## config.mk

```make
export PLATFORM = asap7
export DESIGN_NAME = pipe_adder_flat
export DESIGN_NICKNAME = d
export VERILOG_FILES = /design/src/rtl/pipe_adder_pkg.sv /design/src/rtl/pipe_adder_if.sv /design/src/rtl/pipe_adder_seg.sv /design/src/rtl/pipe_adder.sv /design/src/flat_wrapper.sv
export SDC_FILE = /design/constraint.sdc
export NUM_CORES = 1
export LEC_CHECK = 0
export BUFFER_PORTS_ARGS = -buffer_cell BUFx2_ASAP7_75t_R
export CAP_MARGIN = 20
export CORE_UTILIZATION = 64
export CORNER = TC
export DETAILED_ROUTE_END_ITERATION = 7
export PLACE_DENSITY = 0.87
export SLEW_MARGIN = 20
export SYNTH_ARGS = -nofsm -noshare
export SYNTH_HDL_FRONTEND = slang
export SYNTH_HIERARCHICAL = 1
export SYNTH_MINIMUM_KEEP_SIZE = 0
export SYNTH_SLANG_ARGS = --single-unit
```

## constraint.sdc

```tcl
# times in ps, capacitances in fF
create_clock -name clk -period 705 [get_ports clk]
set_input_delay 35.25 -clock clk [delete_from_list [all_inputs] [get_ports clk]]
set_output_delay 35.25 -clock clk [all_outputs]
set_load 3 [all_outputs]
```

## src/rtl/pipe_adder_pkg.sv

```systemverilog
// -----------------------------------------------------------------------------
// pipe_adder_pkg
//   Shared constants and helpers for the pipelined adder.
//   - DEF_WIDTH / DEF_SEG : default operand width and bits added per stage
//   - num_stages()        : pipeline depth for a given width/segment size
//   - cfg_ok()            : legality of a width/segment pair (used by the top
//                           level to stop elaboration on a bad configuration)
// -----------------------------------------------------------------------------
package pipe_adder_pkg;

  localparam int DEF_WIDTH = 16;
  localparam int DEF_SEG   = 4;

  function automatic int num_stages(input int width, input int seg);
    return width / seg;
  endfunction

  // WIDTH must split into a whole number (at least one) of SEG-bit segments.
  function automatic bit cfg_ok(input int width, input int seg);
    return (seg > 0) && (width >= seg) && ((width % seg) == 0);
  endfunction

endpackage

```

## src/rtl/pipe_adder_if.sv

```systemverilog
// -----------------------------------------------------------------------------
// pipe_adder_if
//   Handshake bundle between a producer/consumer and the pipelined adder.
//   Input side : in_valid, in_ready, a, b, ci
//   Output side: out_valid, out_ready, s, co
//   Modports:
//     master - the environment (drives operands, accepts results)
//     slave  - the adder itself
// -----------------------------------------------------------------------------
interface pipe_adder_if
  import pipe_adder_pkg::*;
#(
  parameter int WIDTH = DEF_WIDTH
) ();

  logic             in_valid;
  logic             in_ready;
  logic [WIDTH-1:0] a;
  logic [WIDTH-1:0] b;
  logic             ci;
  logic             out_valid;
  logic             out_ready;
  logic [WIDTH-1:0] s;
  logic             co;

  modport master (
    output in_valid, a, b, ci, out_ready,
    input  in_ready, out_valid, s, co
  );

  modport slave (
    input  in_valid, a, b, ci, out_ready,
    output in_ready, out_valid, s, co
  );

endinterface

```

## src/rtl/pipe_adder_seg.sv

```systemverilog
// -----------------------------------------------------------------------------
// adder_seg
//   SEG-bit ripple-carry adder built from gate-level full-adder cells.
//   Ports:
//     a, b [SEG-1:0] : segment operands
//     ci             : carry into bit 0 of the segment
//     s  [SEG-1:0]   : segment sum
//     co             : carry out of the top bit of the segment
//   Purely combinational; one instance sits in every pipeline stage.
// -----------------------------------------------------------------------------
module adder_seg #(
  parameter int SEG = 4
) (
  input  wire [SEG-1:0] a,
  input  wire [SEG-1:0] b,
  input  wire           ci,
  output wire [SEG-1:0] s,
  output wire           co
);

  genvar gi;
  for (gi = 0; gi < SEG; gi++) begin : g_bit
    wire cin;
    wire p;
    wire g_ab;
    wire g_pc;
    wire cout;

    // Each cell takes its carry from the cell below; bit 0 takes ci.
    if (gi == 0) begin : g_cin
      assign cin = ci;
    end else begin : g_cin
      assign cin = g_bit[gi-1].cout;
    end

    xor u_xor_p (p, a[gi], b[gi]);
    xor u_xor_s (s[gi], p, cin);
    and u_and_g (g_ab, a[gi], b[gi]);
    and u_and_p (g_pc, p, cin);
    or  u_or_c  (cout, g_ab, g_pc);
  end

  assign co = g_bit[SEG-1].cout;

endmodule

```

## src/rtl/pipe_adder.sv

```systemverilog
// -----------------------------------------------------------------------------
// pipe_adder
//   Pipelined unsigned adder: {co, s} = a + b + ci, one SEG-bit segment added
//   per stage, STAGES = WIDTH/SEG stages, carry registered between stages.
//   Valid/ready on both sides; full throughput, backpressure via out_ready.
//   Ports:
//     clk   : clock, all state on the rising edge
//     rst_n : asynchronous active-low reset (drops all in-flight results)
//     bus   : pipe_adder_if.slave (in_valid/in_ready/a/b/ci,
//             out_valid/out_ready/s/co)
//   Build option:
//     PIPE_ADDER_SAT_EN - when the final carry-out is 1, s saturates to all
//                         ones (co still reports the overflow). Without it s
//                         wraps modulo 2^WIDTH. Timing is identical.
// -----------------------------------------------------------------------------
module pipe_adder
  import pipe_adder_pkg::*;
#(
  parameter int WIDTH = DEF_WIDTH,
  parameter int SEG   = DEF_SEG
) (
  input  logic          clk,
  input  logic          rst_n,
  pipe_adder_if.slave   bus
);

  localparam int STAGES = num_stages(WIDTH, SEG);

  if (!cfg_ok(WIDTH, SEG)) begin : g_cfg_err
    $error("pipe_adder: WIDTH must be a positive multiple of SEG");
  end

  logic [STAGES-1:0] stage_valid;
  logic [STAGES-1:0] ready;

  // ready_k = !valid_k || ready_{k+1}, evaluated from the output end back to
  // the input so an empty slot anywhere lets everything upstream advance.
  always_comb begin
    logic rdy;
    rdy   = bus.out_ready;
    ready = '0;
    for (int k = STAGES - 1; k >= 0; k--) begin
      rdy      = !stage_valid[k] || rdy;
      ready[k] = rdy;
    end
  end

  assign bus.in_ready = ready[0];

  genvar gi;
  for (gi = 0; gi < STAGES; gi++) begin : g_stage
    localparam int LO = gi * SEG;     // first bit of this stage's segment
    localparam int BW = WIDTH - LO;   // operand-b bits not yet consumed

    // x holds finished sum bits below LO and untouched operand-a bits above;
    // b only keeps the part still to be added, so it shrinks each stage.
    logic             valid_q, valid_d;
    logic             carry_q, carry_d;
    logic [WIDTH-1:0] x_q, x_d;
    logic [BW-1:0]    b_q, b_d;

    logic             src_valid;
    logic             src_carry;
    logic [WIDTH-1:0] src_x;
    logic [BW-1:0]    src_b;

    logic [SEG-1:0]   seg_s;
    logic             seg_co;
    logic [WIDTH-1:0] x_fwd;

    if (gi == 0) begin : g_src
      assign src_valid = bus.in_valid;
      assign src_x     = bus.a;
      assign src_b     = bus.b;
      assign src_carry = bus.ci;
    end else begin : g_src
      assign src_valid = g_stage[gi-1].valid_q;
      assign src_x     = g_stage[gi-1].x_fwd;
      assign src_b     = g_stage[gi-1].b_q[BW+SEG-1:SEG];
      assign src_carry = g_stage[gi-1].seg_co;
    end

    assign stage_valid[gi] = valid_q;

    // Data only moves when a real transfer happens, so a stalled result at
    // the output keeps s/co steady.
    always_comb begin
      valid_d = valid_q;
      carry_d = carry_q;
      x_d     = x_q;
      b_d     = b_q;
      if (ready[gi]) begin
        valid_d = src_valid;
        if (src_valid) begin
          carry_d = src_carry;
          x_d     = src_x;
          b_d     = src_b;
        end
      end
    end

    always_ff @(posedge clk or negedge rst_n) begin
      if (!rst_n) begin
        valid_q <= 1'b0;
        carry_q <= 1'b0;
        x_q     <= '0;
        b_q     <= '0;
      end else begin
        valid_q <= valid_d;
        carry_q <= carry_d;
        x_q     <= x_d;
        b_q     <= b_d;
      end
    end

    adder_seg #(
      .SEG (SEG)
    ) u_seg (
      .a  (x_q[LO +: SEG]),
      .b  (b_q[SEG-1:0]),
      .ci (carry_q),
      .s  (seg_s),
      .co (seg_co)
    );

    // Word handed to the next stage: this segment's operand-a bits replaced
    // by their sum.
    always_comb begin
      x_fwd             = x_q;
      x_fwd[LO +: SEG]  = seg_s;
    end
  end

  logic [WIDTH-1:0] sum_raw;
  logic             co_raw;

  assign sum_raw       = g_stage[STAGES-1].x_fwd;
  assign co_raw        = g_stage[STAGES-1].seg_co;
  assign bus.out_valid = g_stage[STAGES-1].valid_q;
  assign bus.co        = co_raw;

`ifdef PIPE_ADDER_SAT_EN
  assign bus.s = co_raw ? {WIDTH{1'b1}} : sum_raw;
`else
  assign bus.s = sum_raw;
`endif

endmodule

```

## src/flat_wrapper.sv

```systemverilog
// flat-port wrapper written by rule: the top's interface ports become plain ports
module pipe_adder_flat import pipe_adder_pkg::*;
#(
  parameter int WIDTH = DEF_WIDTH,
  parameter int SEG   = DEF_SEG
)
  (clk, rst_n, bus_in_valid, bus_a, bus_b, bus_ci, bus_out_ready, bus_in_ready, bus_out_valid, bus_s, bus_co);
  pipe_adder_if #(.WIDTH(WIDTH)) bus_i ();
  input  logic clk;
  input  logic rst_n;
  input wire logic [$bits(bus_i.in_valid)-1:0] bus_in_valid;
  input wire logic [$bits(bus_i.a)-1:0] bus_a;
  input wire logic [$bits(bus_i.b)-1:0] bus_b;
  input wire logic [$bits(bus_i.ci)-1:0] bus_ci;
  input wire logic [$bits(bus_i.out_ready)-1:0] bus_out_ready;
  output wire logic [$bits(bus_i.in_ready)-1:0] bus_in_ready;
  output wire logic [$bits(bus_i.out_valid)-1:0] bus_out_valid;
  output wire logic [$bits(bus_i.s)-1:0] bus_s;
  output wire logic [$bits(bus_i.co)-1:0] bus_co;
  assign bus_i.in_valid = bus_in_valid;
  assign bus_i.a = bus_a;
  assign bus_i.b = bus_b;
  assign bus_i.ci = bus_ci;
  assign bus_i.out_ready = bus_out_ready;
  assign bus_in_ready = bus_i.in_ready;
  assign bus_out_valid = bus_i.out_valid;
  assign bus_s = bus_i.s;
  assign bus_co = bus_i.co;
  pipe_adder #(.WIDTH(WIDTH), .SEG(SEG)) u_core (.clk(clk), .rst_n(rst_n), .bus(bus_i));
endmodule
```

Word-level counts from Yosys, hierarchy flattened
Index checks and enable logic that the tools add are counted.
{"block": "op_classes", "bitwise_logic": 80, "reduce_logical": 12}
{"cell": "$and A1 B1 Y1", "count": 32}
{"cell": "$xor A1 B1 Y1", "count": 32}
{"cell": "$or A1 B1 Y1", "count": 16}
{"cell": "$reduce_and A2 Y1", "count": 4}
{"cell": "$logic_not A1 Y1", "count": 4}
{"cell": "$logic_or A1 B1 Y1", "count": 4}
{"block": "totals", "reg_bits": 112, "out_inout_bits": 19}

Longest topological paths before layout
Gate-level depths: netlist (run 1).
{"block": "logic_depth", "ltp_word": 9, "mapped_depth": 11}

Hierarchy
The synthesis (run 1) kept the hierarchy.
{"module": "pipe_adder", "instances": 1, "cells_each": 447, "area_each_um2": 71.996, "seq_area_each_um2": 42.457}
{"module": "adder_seg", "instances": 4, "cells_each": 12, "area_each_um2": 1.400, "seq_area_each_um2": 0.000}

Worst setup path before layout (run 1)
OpenSTA, ideal clock, no wires.
{"block": "synth_path", "kind": "register to register", "startpoint": "register u_core.g_stage[1].b_q[0]", "endpoint": "register u_core.g_stage[2].x_q[7]", "t_arrival_ps": 311.7, "path_slack_ps": 373.6, "stages_incl_launch_ff": 12, "n_path_buf": 0, "period_less_slack_ps": 331.4, "path_cell_list": "DFFASRHQNx1 -> INVx1 -> FAx1 -> INVx3 -> FAx1 -> INVx3 -> FAx1 -> INVx3 -> FAx1 -> INVx3 -> AND3x1 -> AO21x1"}
{"block": "synth_between", "elab_chain_cells": 8}
{"element": "from (decl)", "line": "pipe_adder.sv:60", "rtl": "logic [BW-1:0] b_q, b_d;"}
{"element": "from (signal assigned)", "line": "pipe_adder.sv:107", "rtl": "b_q <= '0;"}
{"element": "from (signal assigned)", "line": "pipe_adder.sv:112", "rtl": "b_q <= b_d;"}
{"element": "$xor A1 B1 Y1", "line": "pipe_adder_seg.sv:36", "rtl": "xor u_xor_p (p, a[gi], b[gi]);"}
{"element": "$and A1 B1 Y1", "line": "pipe_adder_seg.sv:39", "rtl": "and u_and_p (g_pc, p, cin);"}
{"element": "$or A1 B1 Y1 (*)", "line": "pipe_adder_seg.sv:40", "rtl": "or u_or_c (cout, g_ab, g_pc);"}
{"element": "$and A1 B1 Y1 (*)", "line": "pipe_adder_seg.sv:39"}
{"element": "$or A1 B1 Y1 (*)", "line": "pipe_adder_seg.sv:40"}
{"element": "$and A1 B1 Y1 (*)", "line": "pipe_adder_seg.sv:39"}
{"element": "$or A1 B1 Y1 (*)", "line": "pipe_adder_seg.sv:40"}
{"element": "$xor A1 B1 Y1 (*)", "line": "pipe_adder_seg.sv:37", "rtl": "xor u_xor_s (s[gi], p, cin);"}
{"element": "named net u_core.g_stage[1].seg_s[3]", "line": "pipe_adder.sv:67", "rtl": "logic [SEG-1:0] seg_s;"}
{"element": "to (signal assigned)", "line": "pipe_adder.sv:106", "rtl": "x_q <= '0;"}
{"element": "to (signal assigned)", "line": "pipe_adder.sv:111", "rtl": "x_q <= x_d;"}
{"element": "to (decl)", "line": "pipe_adder.sv:59", "rtl": "logic [WIDTH-1:0] x_q, x_d;"}
The timed path passes the listed nets; every way through them passes the cells marked *.
A chain may end at the register's enable or synchronous reset.

Worst setup path after layout (run 1)
{"block": "layout_path", "startpoint": "register u_core.g_stage[2].valid_q", "endpoint": "output bus_in_ready"}
{"block": "layout_between", "elab_chain_cells": 4}
{"element": "from (decl)", "line": "pipe_adder.sv:57", "rtl": "logic valid_q, valid_d;"}
{"element": "from (signal assigned)", "line": "pipe_adder.sv:109", "rtl": "valid_q <= valid_d;"}
{"element": "$logic_not A1 Y1", "line": "pipe_adder.sv:43", "rtl": "rdy = !stage_valid[k] || rdy;"}
{"element": "$logic_or A1 B1 Y1 (3 in a row)", "line": "pipe_adder.sv:43"}
{"element": "to (decl)", "line": "flat_wrapper.sv:16", "rtl": "output wire logic [$bits(bus_i.in_ready)-1:0] bus_in_ready;"}
No other way between the ends.

==> impl_metrics.env, run 1 <==
export IMPL_dr_pass1_iters=4
export IMPL_fill_cells=550
export IMPL_totalWireLength_um=1260
export IMPL_ant_nets=0
export IMPL_grt_max_degree=80
export IMPL_worst_setup_path_end_kind="output port"
export IMPL_cts_htree_levels=3
export IMPL_dr_total_vias=4878
export IMPL_drtIter0Drc=142
export IMPL_grtUsageTotal_pct=9.56
export IMPL_port_buffers=55
export IMPL_die_h_um=13.0
export IMPL_synth_top_area_share_pct=54.7
export IMPL_layout_drive_gt1_share_pct=25.5
export IMPL_wl_per_cell_um=1.65
export IMPL_finalMaxSlewViolations=0
export IMPL_cts_resized=0
export IMPL_p_switching_mw=0.239
export IMPL_synth_largest_area_cell="DFFASRHQNx1"
export IMPL_pwr_share_comb_pct=41.4
export IMPL_timing_final_ws_setup_ps=245
export IMPL_hold_path_class="input pin to async pin"
export IMPL_max_slew_worst_pin_slew_ps=211
export IMPL_cts_tree="built"
export IMPL_critical_path_class="flop to output port"
export IMPL_clockBufferDepth=2
export IMPL_num_antenna_cells=0
export IMPL_grt_first_pass_wirelength_um=2110
export IMPL_pwr_share_seq_pct=45.3
export IMPL_ios=56
export IMPL_syn_mean_instance_area_um2=0.157
export IMPL_grt_ovfl_total=0
export IMPL_max_freq_mhz=2170
export IMPL_die_w_um=13.0
export IMPL_maxCapViolCount=0
export IMPL_nets=729
export IMPL_cts_root_buffer="BUFx4"
export IMPL_grt_setup_unrepaired="no"
export IMPL_clk_pin_slew_ps=29
export IMPL_cp_startpoint="u_core/g_stage[2].valid_q$_DFFE_PN0P_"
export IMPL_synthToLayoutAreaGrowth_pct=16.7
export IMPL_route_detailed_drc=0
export IMPL_synth_most_common_cell="DFFASRHQNx1"
export IMPL_synth_flop_cell="DFFASRHQNx1"
export IMPL_critPathMaxFanout=29
export IMPL_layout_min_cycle_time_ps=460
export IMPL_numClockSinks=112
export IMPL_skew_ps=4.83
export IMPL_pwr_share_clk_pct=13.4
export IMPL_arrival_ps=425
export IMPL_synth_distinct_cells=20
export IMPL_cp_required_ps=670
export IMPL_synthArstFlopShare_pct=100
export IMPL_die_area_um2=169
export IMPL_setup_viol=0
export IMPL_ir_drop_uv=4690
export IMPL_viasPerCell=6.43
export IMPL_std_cell_rows=40
export IMPL_synth_common_cells="112 x DFFASRHQNx1, 89 x AOI21x1, 60 x INVx1"
export IMPL_cp_start_kind="flop"
export IMPL_synthTopCellsByArea="DFFASRHQNx1 55%, AOI21x1 13%, AND3x1 6.1%"
export IMPL_first_global_vias=4541
export IMPL_initial_core_util_pct=65.5
export IMPL_fin_crit_sh_pct=65.3
export IMPL_synthesis_area_um2=77.6
export IMPL_dp_hpwl_um=891
export IMPL_place_ws_ps=247
export IMPL_r2r_start="u_core/g_stage[2].valid_q$_DFFE_PN0P_"
export IMPL_slew_limit_headroom_pct=34.2
export IMPL_ys_ff_latch=112
export IMPL_postSynthCellCount=495
export IMPL_post_cts_repair_setup_buffers=0
export IMPL_powerDensity_mw_per_mm2=6970
export IMPL_cts_buffers_inserted=9
export IMPL_tns_ps=0
export IMPL_place_congestion=0.548
export IMPL_p_leak_nw=53.1
export IMPL_hold_viol_final=0
export IMPL_power_mw=0.631
export IMPL_clk_latency_ps=66
export IMPL_status="finished clean"
export IMPL_swShare_pct=37.9
export IMPL_synth_seq_area_share_pct=54.7
export IMPL_p_int_mw=0.391
export IMPL_coreArea_um2=118
export IMPL_synth_warnings=37
==> metal layers <==
| layer | wire length (um) | global-route usage (%) |
|---|---|---|
| M3 | 679 | 20.1 |
| M5 | 32 | 2.94 |
| M7 | 0 | 0 |
| M4 | 122 | 2.35 |
| M2 | 422 | 21.7 |
| M6 | 0 | 0 |
==> area by class of cell <==
type / instances / area (um^2) / area share, %
Multi-Input combinational cell: 244 / 26.2 / 29.0
Sequential cell: 112 / 42.5 / 46.9
Tie cell: 112 / 4.90 / 5.41
Clock inverter: 1 / 0.0729 / 0.0805
Clock buffer: 13 / 1.21 / 1.34
Timing Repair Buffer: 105 / 8.37 / 9.24
Inverter: 92 / 4.96 / 5.48
Tap cell: 80 / 2.33 / 2.58
==> cells by family after synthesis <==
logic type / after synthesis / share of synthesized area [%]
buf+inv: 138 / 11.4
other cells: 1 / 0.0564
flops: 112 / 54.7
compound gates: 154 / 21.1
fa+ha+maj: 16 / 4.21
simple gates: 74 / 8.47
==> state kept, by name, summed over array words and instances (netlist names) <==
name / flops
u_core/bus.out_valid: 1
u_core/g_stage.b_q: 40
u_core/g_stage.carry_q: 4
u_core/g_stage.valid_q: 3
u_core/g_stage.x_q: 64
==> worst paths after layout <==
path                                                         endpoint  slack, ps  cells after the start
worst max-delay path                                     bus_in_ready        245                      3
worst min-delay path             u_core/g_stage[1].b_q[2]$_DFFE_PN0P_          2                      3
worst max register to register   u_core/g_stage[1].x_q[9]$_DFFE_PN0P_        273                      5
worst min register to register  u_core/g_stage[1].valid_q$_DFFE_PN0P_         54                      1
max in group asynchronous       u_core/g_stage[2].x_q[14]$_DFFE_PN0P_        601                      5
min in group clk                 u_core/g_stage[0].b_q[7]$_DFFE_PN0P_          3                      3
==> per-stage QoR <==
stage / utilization (%) / instances / instance area (um^2) / hold WS (ps)
floorplan: - / 606 / 82.4 / 14.1
global placement: 72.0 / 699 / 85.3 / 51.1
detailed placement: 72.0 / 699 / 85.3 / 51.2
CTS: 75.4 / 750 / 89.2 / 0.534
global route: 76.5 / 759 / 90.5 / 0.153
finish: 76.5 / 759 / 90.5 / 2.35
==> repair_timing <==
| action | 4_1_cts | 5_1_grt |
|---|---|---|
| hold buffers | 37 | 5 |
| setup endpoints to repair | 0 | 0 |
| endpoints found under the hold margin | 67 | 5 |
==> cell usage in the layout, fill, tap and decap left out <==
cell / Yosys / layout
BUFx16f: 0 / 2
OA21x2: 21 / 21
NAND2x1: 5 / 5
OR4x1: 1 / 1
NOR2x1: 2 / 2
BUFx6f: 5 / 2
INVx3: 32 / 33
FAx1: 16 / 16
OR5x1: 1 / 1
AO21x1: 43 / 43
AND3x1: 54 / 54
BUFx2: 33 / 100
AOI21x1: 89 / 89
INVx1: 60 / 60
BUFx4: 0 / 9
OR3x1: 10 / 10
OAI21x1: 1 / 1
AND2x4: 1 / 1
TIEHIx1: 1 / 112
DFFASRHQNx1: 112 / 112
BUFx3: 6 / 5
==> power by group through the flow <==
| stage | sequential [mW] | combinational (mW) | clock, mW |
|---|---|---|---|
| after floorplan | 0.284 | 0.229 | 0 |
| after global placement | 0.290 | 0.251 | 0 |
| after detailed placement | 0.292 | 0.255 | 0 |
| after CTS | 0.286 | 0.259 | 0.0843 |
| after global routing | 0.289 | 0.275 | 0.0892 |
| final | 0.286 | 0.261 | 0.0843 |
==> critical path: stages (launching register included) <==
cell and delay, ps:
DFFASRHQNx1 134, OR5x1 101, BUFx3 67, BUFx2 45
Power figures use the tool's default switching activity.
==> run 2: changes to the inputs <==
- CORE_UTILIZATION: 64 -> 60
- PLACE_DENSITY: 0.87 -> 0.82
- clock period: 705 -> 480 ps (I/O delays scaled with it)
==> run 2 against run 1 <==
Sequential power increased by 46%. Critical path type unchanged. Via count increased by 2.3%. First-iteration DRC count decreased by 25%.
==> impl_metrics.env, run 2 (synthesized netlist as in run 1, its figures left out) <==
export IMPL_status="finished clean"
export IMPL_setup_viol=0
export IMPL_dr_total_vias=4989
export IMPL_skew_ps=5.04
export IMPL_std_cell_rows=41
export IMPL_drtIter0Drc=107
export IMPL_wl_per_cell_um=1.63
export IMPL_slew_limit_headroom_pct=30.7
export IMPL_coreArea_um2=126
export IMPL_layout_min_cycle_time_ps=404
export IMPL_place_congestion=0.549
export IMPL_top_register="u_core/g_stage.x_q"
export IMPL_die_h_um=13.4
export IMPL_grt_first_pass_wirelength_um=2220
export IMPL_die_w_um=13.4
export IMPL_final_core_util_pct=74.3
export IMPL_reg_top3="u_core/g_stage.x_q: 64 flops, u_core/g_stage.b_q: 40 flops, u_core/g_stage.carry_q: 4 flops"
export IMPL_cts_htree_levels=3
export IMPL_maxCapViolCount=0
export IMPL_layout_drive_gt1_share_pct=29.0
export IMPL_ant_nets=0
export IMPL_hold_buffers=68
export IMPL_power_mw=0.944
export IMPL_fin_hold_ws_ps=6.82
export IMPL_largest_reg_flops=64
export IMPL_route_detailed_drc=0
export IMPL_dr_pass1_iters=4
export IMPL_dp_hpwl_um=890
export IMPL_powerDensity_mw_per_mm2=10100
export IMPL_ios=56
export IMPL_clk_latency_ps=67
export IMPL_viasPerCell=6.28
export IMPL_grt_setup_unrepaired="no"
export IMPL_totalWireLength_um=1300
export IMPL_max_slew_worst_pin_slew_ps=222
export IMPL_fin_crit_sh_pct=84.1
export IMPL_critPathMaxFanout=2
export IMPL_num_antenna_cells=0
export IMPL_cpPeakStageDelay_ps=64
export IMPL_final_common_cell="BUFx2"
export IMPL_ir_drop_uv=2920
export IMPL_first_global_vias=4780
export IMPL_cts_buffers_inserted=9
export IMPL_numClockSinks=112
export IMPL_finalMaxSlewViolations=0
export IMPL_initial_core_util_pct=61.8
export IMPL_hold_viol_final=0
export IMPL_hold_path_class="input pin to flop"
export IMPL_die_area_um2=179
export IMPL_grt_max_degree=84
export IMPL_clk_pin_slew_ps=30
export IMPL_arrival_ps=380
export IMPL_post_cts_repair_setup_buffers=0
export IMPL_cp_start_kind="flop"
export IMPL_synthToLayoutAreaGrowth_pct=20.2
export IMPL_cts_tree="built"
export IMPL_crit_chain="INVx1 -> FAx1 -> INVx3 -> FAx1 -> INVx3 -> FAx1 -> INVx3 -> FAx1 -> INVx3 -> BUFx2"
export IMPL_nets=763
export IMPL_p_leak_nw=55.8
export IMPL_clockBufferDepth=2
export IMPL_critPathSlowestCell="DFFASRHQNx1"
export IMPL_cts_resized=0
export IMPL_critical_path_class="flop to output port"
export IMPL_max_freq_mhz=2480
export IMPL_cts_root_buffer="BUFx4"
export IMPL_tns_ps=0
export IMPL_grt_ovfl_total=0
export IMPL_cp_required_ps=456
export IMPL_port_buffers=55
export IMPL_worst_setup_path_end_kind="output port"
export IMPL_layout_common_cells="129 x BUFx2, 112 x DFFASRHQNx1, 112 x TIEHIx1, 89 x AOI21x1, 60 x INVx1"
export IMPL_grtUsageTotal_pct=9.50
## run 2: cell count changes in the layout (fill, tap and decap cells not counted), sizes merged
cell	previous run	this run
INV	93	92
BUF	118	153
## run 2: per-layer routing
layer	vias to the layer above	GRT usage (%)	wire [um]
M1	1857	-	-
M6	0	0	0
M4	31	2.65	135
M3	310	19.7	690
M7	-	0	0
M2	2791	21.2	432
M5	0	3.31	38
## run 2: area by class of cell
class                      count  area (um^2)
sequential                   112         42.5
fill                         569         32.3
tap                           82         2.39
clock buffer                  14         1.52
inverter                      92         4.96
timing repair buffer         139         10.8
multi-input combinational    244         26.2
tie                          112         4.90
## run 2: worst max-delay path: cells and delay by family (launching register included)
| family | cells | cell delay, ps |
|---|---|---|
| adder cells (fa/ha/maj) | 4 | 157 |
| buffers and inverters | 6 | 91 |
| flip-flops | 1 | 64 |
## run 2: worst paths after layout
path	start	endpoint	slack, ps	cells past startpoint
worst max-delay path	u_core/g_stage[3].b_q[0]$_DFFE_PN0P_	bus_s[15]	76	10
min in group asynchronous	rst_n	u_core/g_stage[1].b_q[1]$_DFFE_PN0P_	13	5
worst min-delay path	bus_b[15]	u_core/g_stage[0].b_q[15]$_DFFE_PN0P_	7	4
max in group asynchronous	rst_n	u_core/g_stage[3].x_q[8]$_DFFE_PN0P_	383	6
worst min register to register	u_core/g_stage[0].valid_q$_DFFE_PN0P_	u_core/g_stage[1].valid_q$_DFFE_PN0P_	56	1
worst max register to register	u_core/g_stage[1].b_q[0]$_DFFE_PN0P_	u_core/g_stage[2].x_q[7]$_DFFE_PN0P_	128	11
## run 2: power by group
group | internal [mW] | switching, mW
clock network | 0.0558 | 0.0804
registers | 0.363 | 0.0548
logic | 0.173 | 0.217
total | 0.591 | 0.353
## run 2: metrics by stage
step | area, um^2 | worst slack [ps] | instances
2_1_floorplan | 82.4 | 149 | 606
3_3_place_gp | 85.9 | 142 | 707
3_5_place_dp | 85.9 | 133 | 707
4_1_cts | 92.4 | 70.6 | 789
5_1_grt | 93.3 | 56.5 | 795
6_report | 93.3 | 76.3 | 795
==> run 3: changes to the inputs <==
- ABC_AREA: default -> 1
- CORE_UTILIZATION: 60 -> 54
- PLACE_DENSITY: 0.82 -> 0.78
- clock period: 480 -> 350 ps (I/O delays scaled with it)
==> run 3 against run 2 <==
The run now ends with setup timing unresolved. Core utilization shrank 6.5 points. Hold slack worse by 4.0 ps. Total power grew 63%. Routed wire length fell by 4.1%. Critical path type unchanged. Largest cell class unchanged.
==> impl_metrics.env, run 3 <==
export IMPL_cts_root_buffer="BUFx4"
export IMPL_final_common_cell="BUFx2"
export IMPL_hold_path_class="input pin to flop"
export IMPL_path_delay_family="adder cells"
export IMPL_status="complete, but fails checks"
export IMPL_cts_htree_levels=3
export IMPL_ys_ff_latch=112
export IMPL_gr_usage_m2_pct=17.9
export IMPL_setup_viol=2
export IMPL_gr_max_usage_layer="M2"
export IMPL_cp_startpoint="u_core/g_stage[3].carry_q$_DFFE_PN0P_"
export IMPL_num_antenna_cells=0
export IMPL_numClockSinks=112
export IMPL_synth_warnings=37
export IMPL_first_global_vias=4850
export IMPL_nets=870
export IMPL_totalWireLength_um=1240
export IMPL_placed_area_um2=90.0
export IMPL_ios=56
export IMPL_place_congestion=0.516
export IMPL_timing_final_ws_setup_ps=-36.7
export IMPL_clockBufferDepth=2
export IMPL_p_leak_nw=60.1
export IMPL_std_cell_rows=45
export IMPL_grt_first_pass_wirelength_um=2180
export IMPL_grt_max_degree=59
export IMPL_slew_limit_headroom_pct=44.9
export IMPL_r2r_start="u_core/g_stage[2].b_q[0]$_DFFE_PN0P_"
export IMPL_synth_top_area_share_pct=52.4
export IMPL_synth_most_common_cell="DFFASRHQNx1"
export IMPL_layout_drive_gt1_share_pct=27.6
export IMPL_crit_chain="INVx1 -> FAx1 -> INVx3 -> FAx1 -> INVx3 -> FAx1 -> INVx3 -> FAx1 -> INVx3 -> BUFx3"
export IMPL_route_detailed_drc=0
export IMPL_maxCapViolCount=0
export IMPL_cts_buffers_inserted=9
export IMPL_synth_distinct_cells=17
export IMPL_rr_endpoint="u_core/g_stage[3].x_q[11]$_DFFE_PN0P_"
export IMPL_syn_mean_instance_area_um2=0.144
export IMPL_max_freq_mhz=2590
export IMPL_dr_pass1_iters=3
export IMPL_reg_top3="u_core/g_stage.x_q: 64 flops, u_core/g_stage.b_q: 40 flops, u_core/g_stage.carry_q: 4 flops"
export IMPL_synthToLayoutAreaGrowth_pct=24.0
export IMPL_port_buffers=55
export IMPL_endpoint="bus_s[15]"
export IMPL_grt_ovfl_total=0
export IMPL_synthTopCellsByArea="DFFASRHQNx1 52%, NOR2x1 12%, INVx1 5.5%"
export IMPL_hold_viol_final=0
export IMPL_fin_crit_sh_pct=110
export IMPL_cp_required_ps=333
export IMPL_dp_cells=788
export IMPL_worst_path_buf_inv=6
export IMPL_die_w_um=14.3
export IMPL_clk_pin_slew_ps=31
export IMPL_ant_nets=0
export IMPL_layout_common_cells="156 x BUFx2, 112 x DFFASRHQNx1, 112 x TIEHIx1, 109 x NOR2x1, 100 x INVx1"
export IMPL_dp_hpwl_um=830
export IMPL_synth_flop_cell="DFFASRHQNx1"
export IMPL_rrSetupSlack_ps=22
export IMPL_clk_latency_ps=68
export IMPL_die_h_um=14.3
export IMPL_cp_start_kind="flop"
export IMPL_final_core_util_pct=67.8
export IMPL_stdcell_count=912
export IMPL_synthesis_area_um2=81.0
export IMPL_dr_total_vias=5065
export IMPL_coreArea_um2=148
export IMPL_viasPerCell=5.55
export IMPL_postSynthCellCount=562
export IMPL_layout_min_cycle_time_ps=387
export IMPL_worst_setup_path_end_kind="output port"
export IMPL_synthArstFlopShare_pct=100
export IMPL_synth_common_cells="112 x DFFASRHQNx1, 109 x NOR2x1, 102 x INVx1"
export IMPL_cts_tree="built"
export IMPL_gr_usage_m4_pct=2.03
export IMPL_wl_per_cell_um=1.36
export IMPL_critical_path_class="flop to output port"
export IMPL_skew_ps=5.06
export IMPL_synth_largest_area_cell="DFFASRHQNx1"
export IMPL_ir_drop_uv=3900
export IMPL_powerDensity_mw_per_mm2=15300
export IMPL_finalMaxSlewViolations=0
export IMPL_cp_num_cells=10
export IMPL_largest_reg_flops=64
export IMPL_drtIter0Drc=123
export IMPL_critPathMaxFanout=2
export IMPL_max_slew_worst_pin_slew_ps=176
export IMPL_arrival_ps=369
export IMPL_final_area_um2=100
export IMPL_reg2regPathDepth=10
export IMPL_grt_setup_unrepaired="yes"
export IMPL_synth_seq_area_share_pct=52.4
export IMPL_grtUsageTotal_pct=7.99
export IMPL_initial_core_util_pct=54.7
export IMPL_violations="setup timing"
export IMPL_use_m3_pct=16.2
export IMPL_top_register="u_core/g_stage.x_q"
export IMPL_die_area_um2=203
export IMPL_cpPeakStageDelay_ps=64
export IMPL_critPathSlowestCell="DFFASRHQNx1"
==> run 3: tightest hold or removal path: cells and delay by family <==
| kind | cells | cell delay [ps] |
|---|---|---|
| buf+inv | 3 | 51 |
| simple gates | 2 | 20 |
==> run 3: final cells by class <==
type                            count  area (um^2)
Clock buffer                       13         1.60
Clock inverter                      3        0.248
Fill cell                         743         47.8
Inverter                          134         6.82
Multi-Input combinational cell    277         28.2
Sequential cell                   112         42.5
Tap cell                           90         2.62
Tie cell                          112         4.90
Timing Repair Buffer              171         13.6
==> run 3: how the worst min path moves through the flow <==
| stage | cells past startpoint | from | to |
|---|---|---|---|
| finish | 5 | bus_ci | u_core/g_stage[0].carry_q$_DFFE_PN0P_ |
| global route | 5 | bus_ci | u_core/g_stage[0].carry_q$_DFFE_PN0P_ |
| CTS | 5 | bus_b[8] | u_core/g_stage[0].b_q[8]$_DFFE_PN0P_ |
| detailed placement | 3 | bus_b[1] | u_core/g_stage[0].b_q[1]$_DFFE_PN0P_ |
| global placement | 3 | bus_b[1] | u_core/g_stage[0].b_q[1]$_DFFE_PN0P_ |
| floorplan | 0 | rst_n | u_core/bus.out_valid$_DFFE_PN0P_ |
==> run 3: power breakdown <==
group | switching [mW] | internal [mW] | total [mW] | leakage, nW
clock | 0.120 | 0.0892 | 0.210 | 2.34
combinational | 0.414 | 0.301 | 0.715 | 37.9
sequential | 0.0734 | 0.537 | 0.611 | 19.9
==> run 3: kinds of logic (layout without fill, tap and decap cells) <==
logic type                 count (synthesis)  count (layout)  synth area share (%)
buffers and inverters                    172             321                  12.7
and+or+nand+nor                          149             149                  16.4
AOI/OAI and AO/OA                        112             112                  14.4
DFF                                      112             112                  52.4
adders and majority gates                 16              16                  4.03
other                                      1             112                0.0540
==> run 3: routing by layer <==
layer	share of wire, %	wire, um	up-vias
M1	-	-	1997
M2	38	467	2840
M3	52	646	193
M4	7.1	88	35
M5	3.2	40	0
M6	0	0	0
M7	0	0	-
==> run 3: per-stage QoR <==
step | power, mW | hold WS [ps] | setup WS [ps] | setup TNS (ps)
2_1_floorplan | 1.22 | -3.66 | 38.5 | 0
3_3_place_gp | 1.29 | 41.4 | 28.8 | 0
3_5_place_dp | 1.30 | 41.8 | 23.3 | 0
4_1_cts | 1.53 | 0.00459 | -38.8 | -43.9
5_1_grt | 1.60 | 0.0840 | -53.7 | -87.7
6_report | 1.54 | 2.77 | -36.7 | -39.3
==> run 3: timing repair <==
action	in CTS	in global routing
endpoints found under the setup margin	3	3
setup buffers	2	0
resized for setup	7	2
hold buffers	101	3
endpoints found under the hold margin	90	3
cloned	0	0
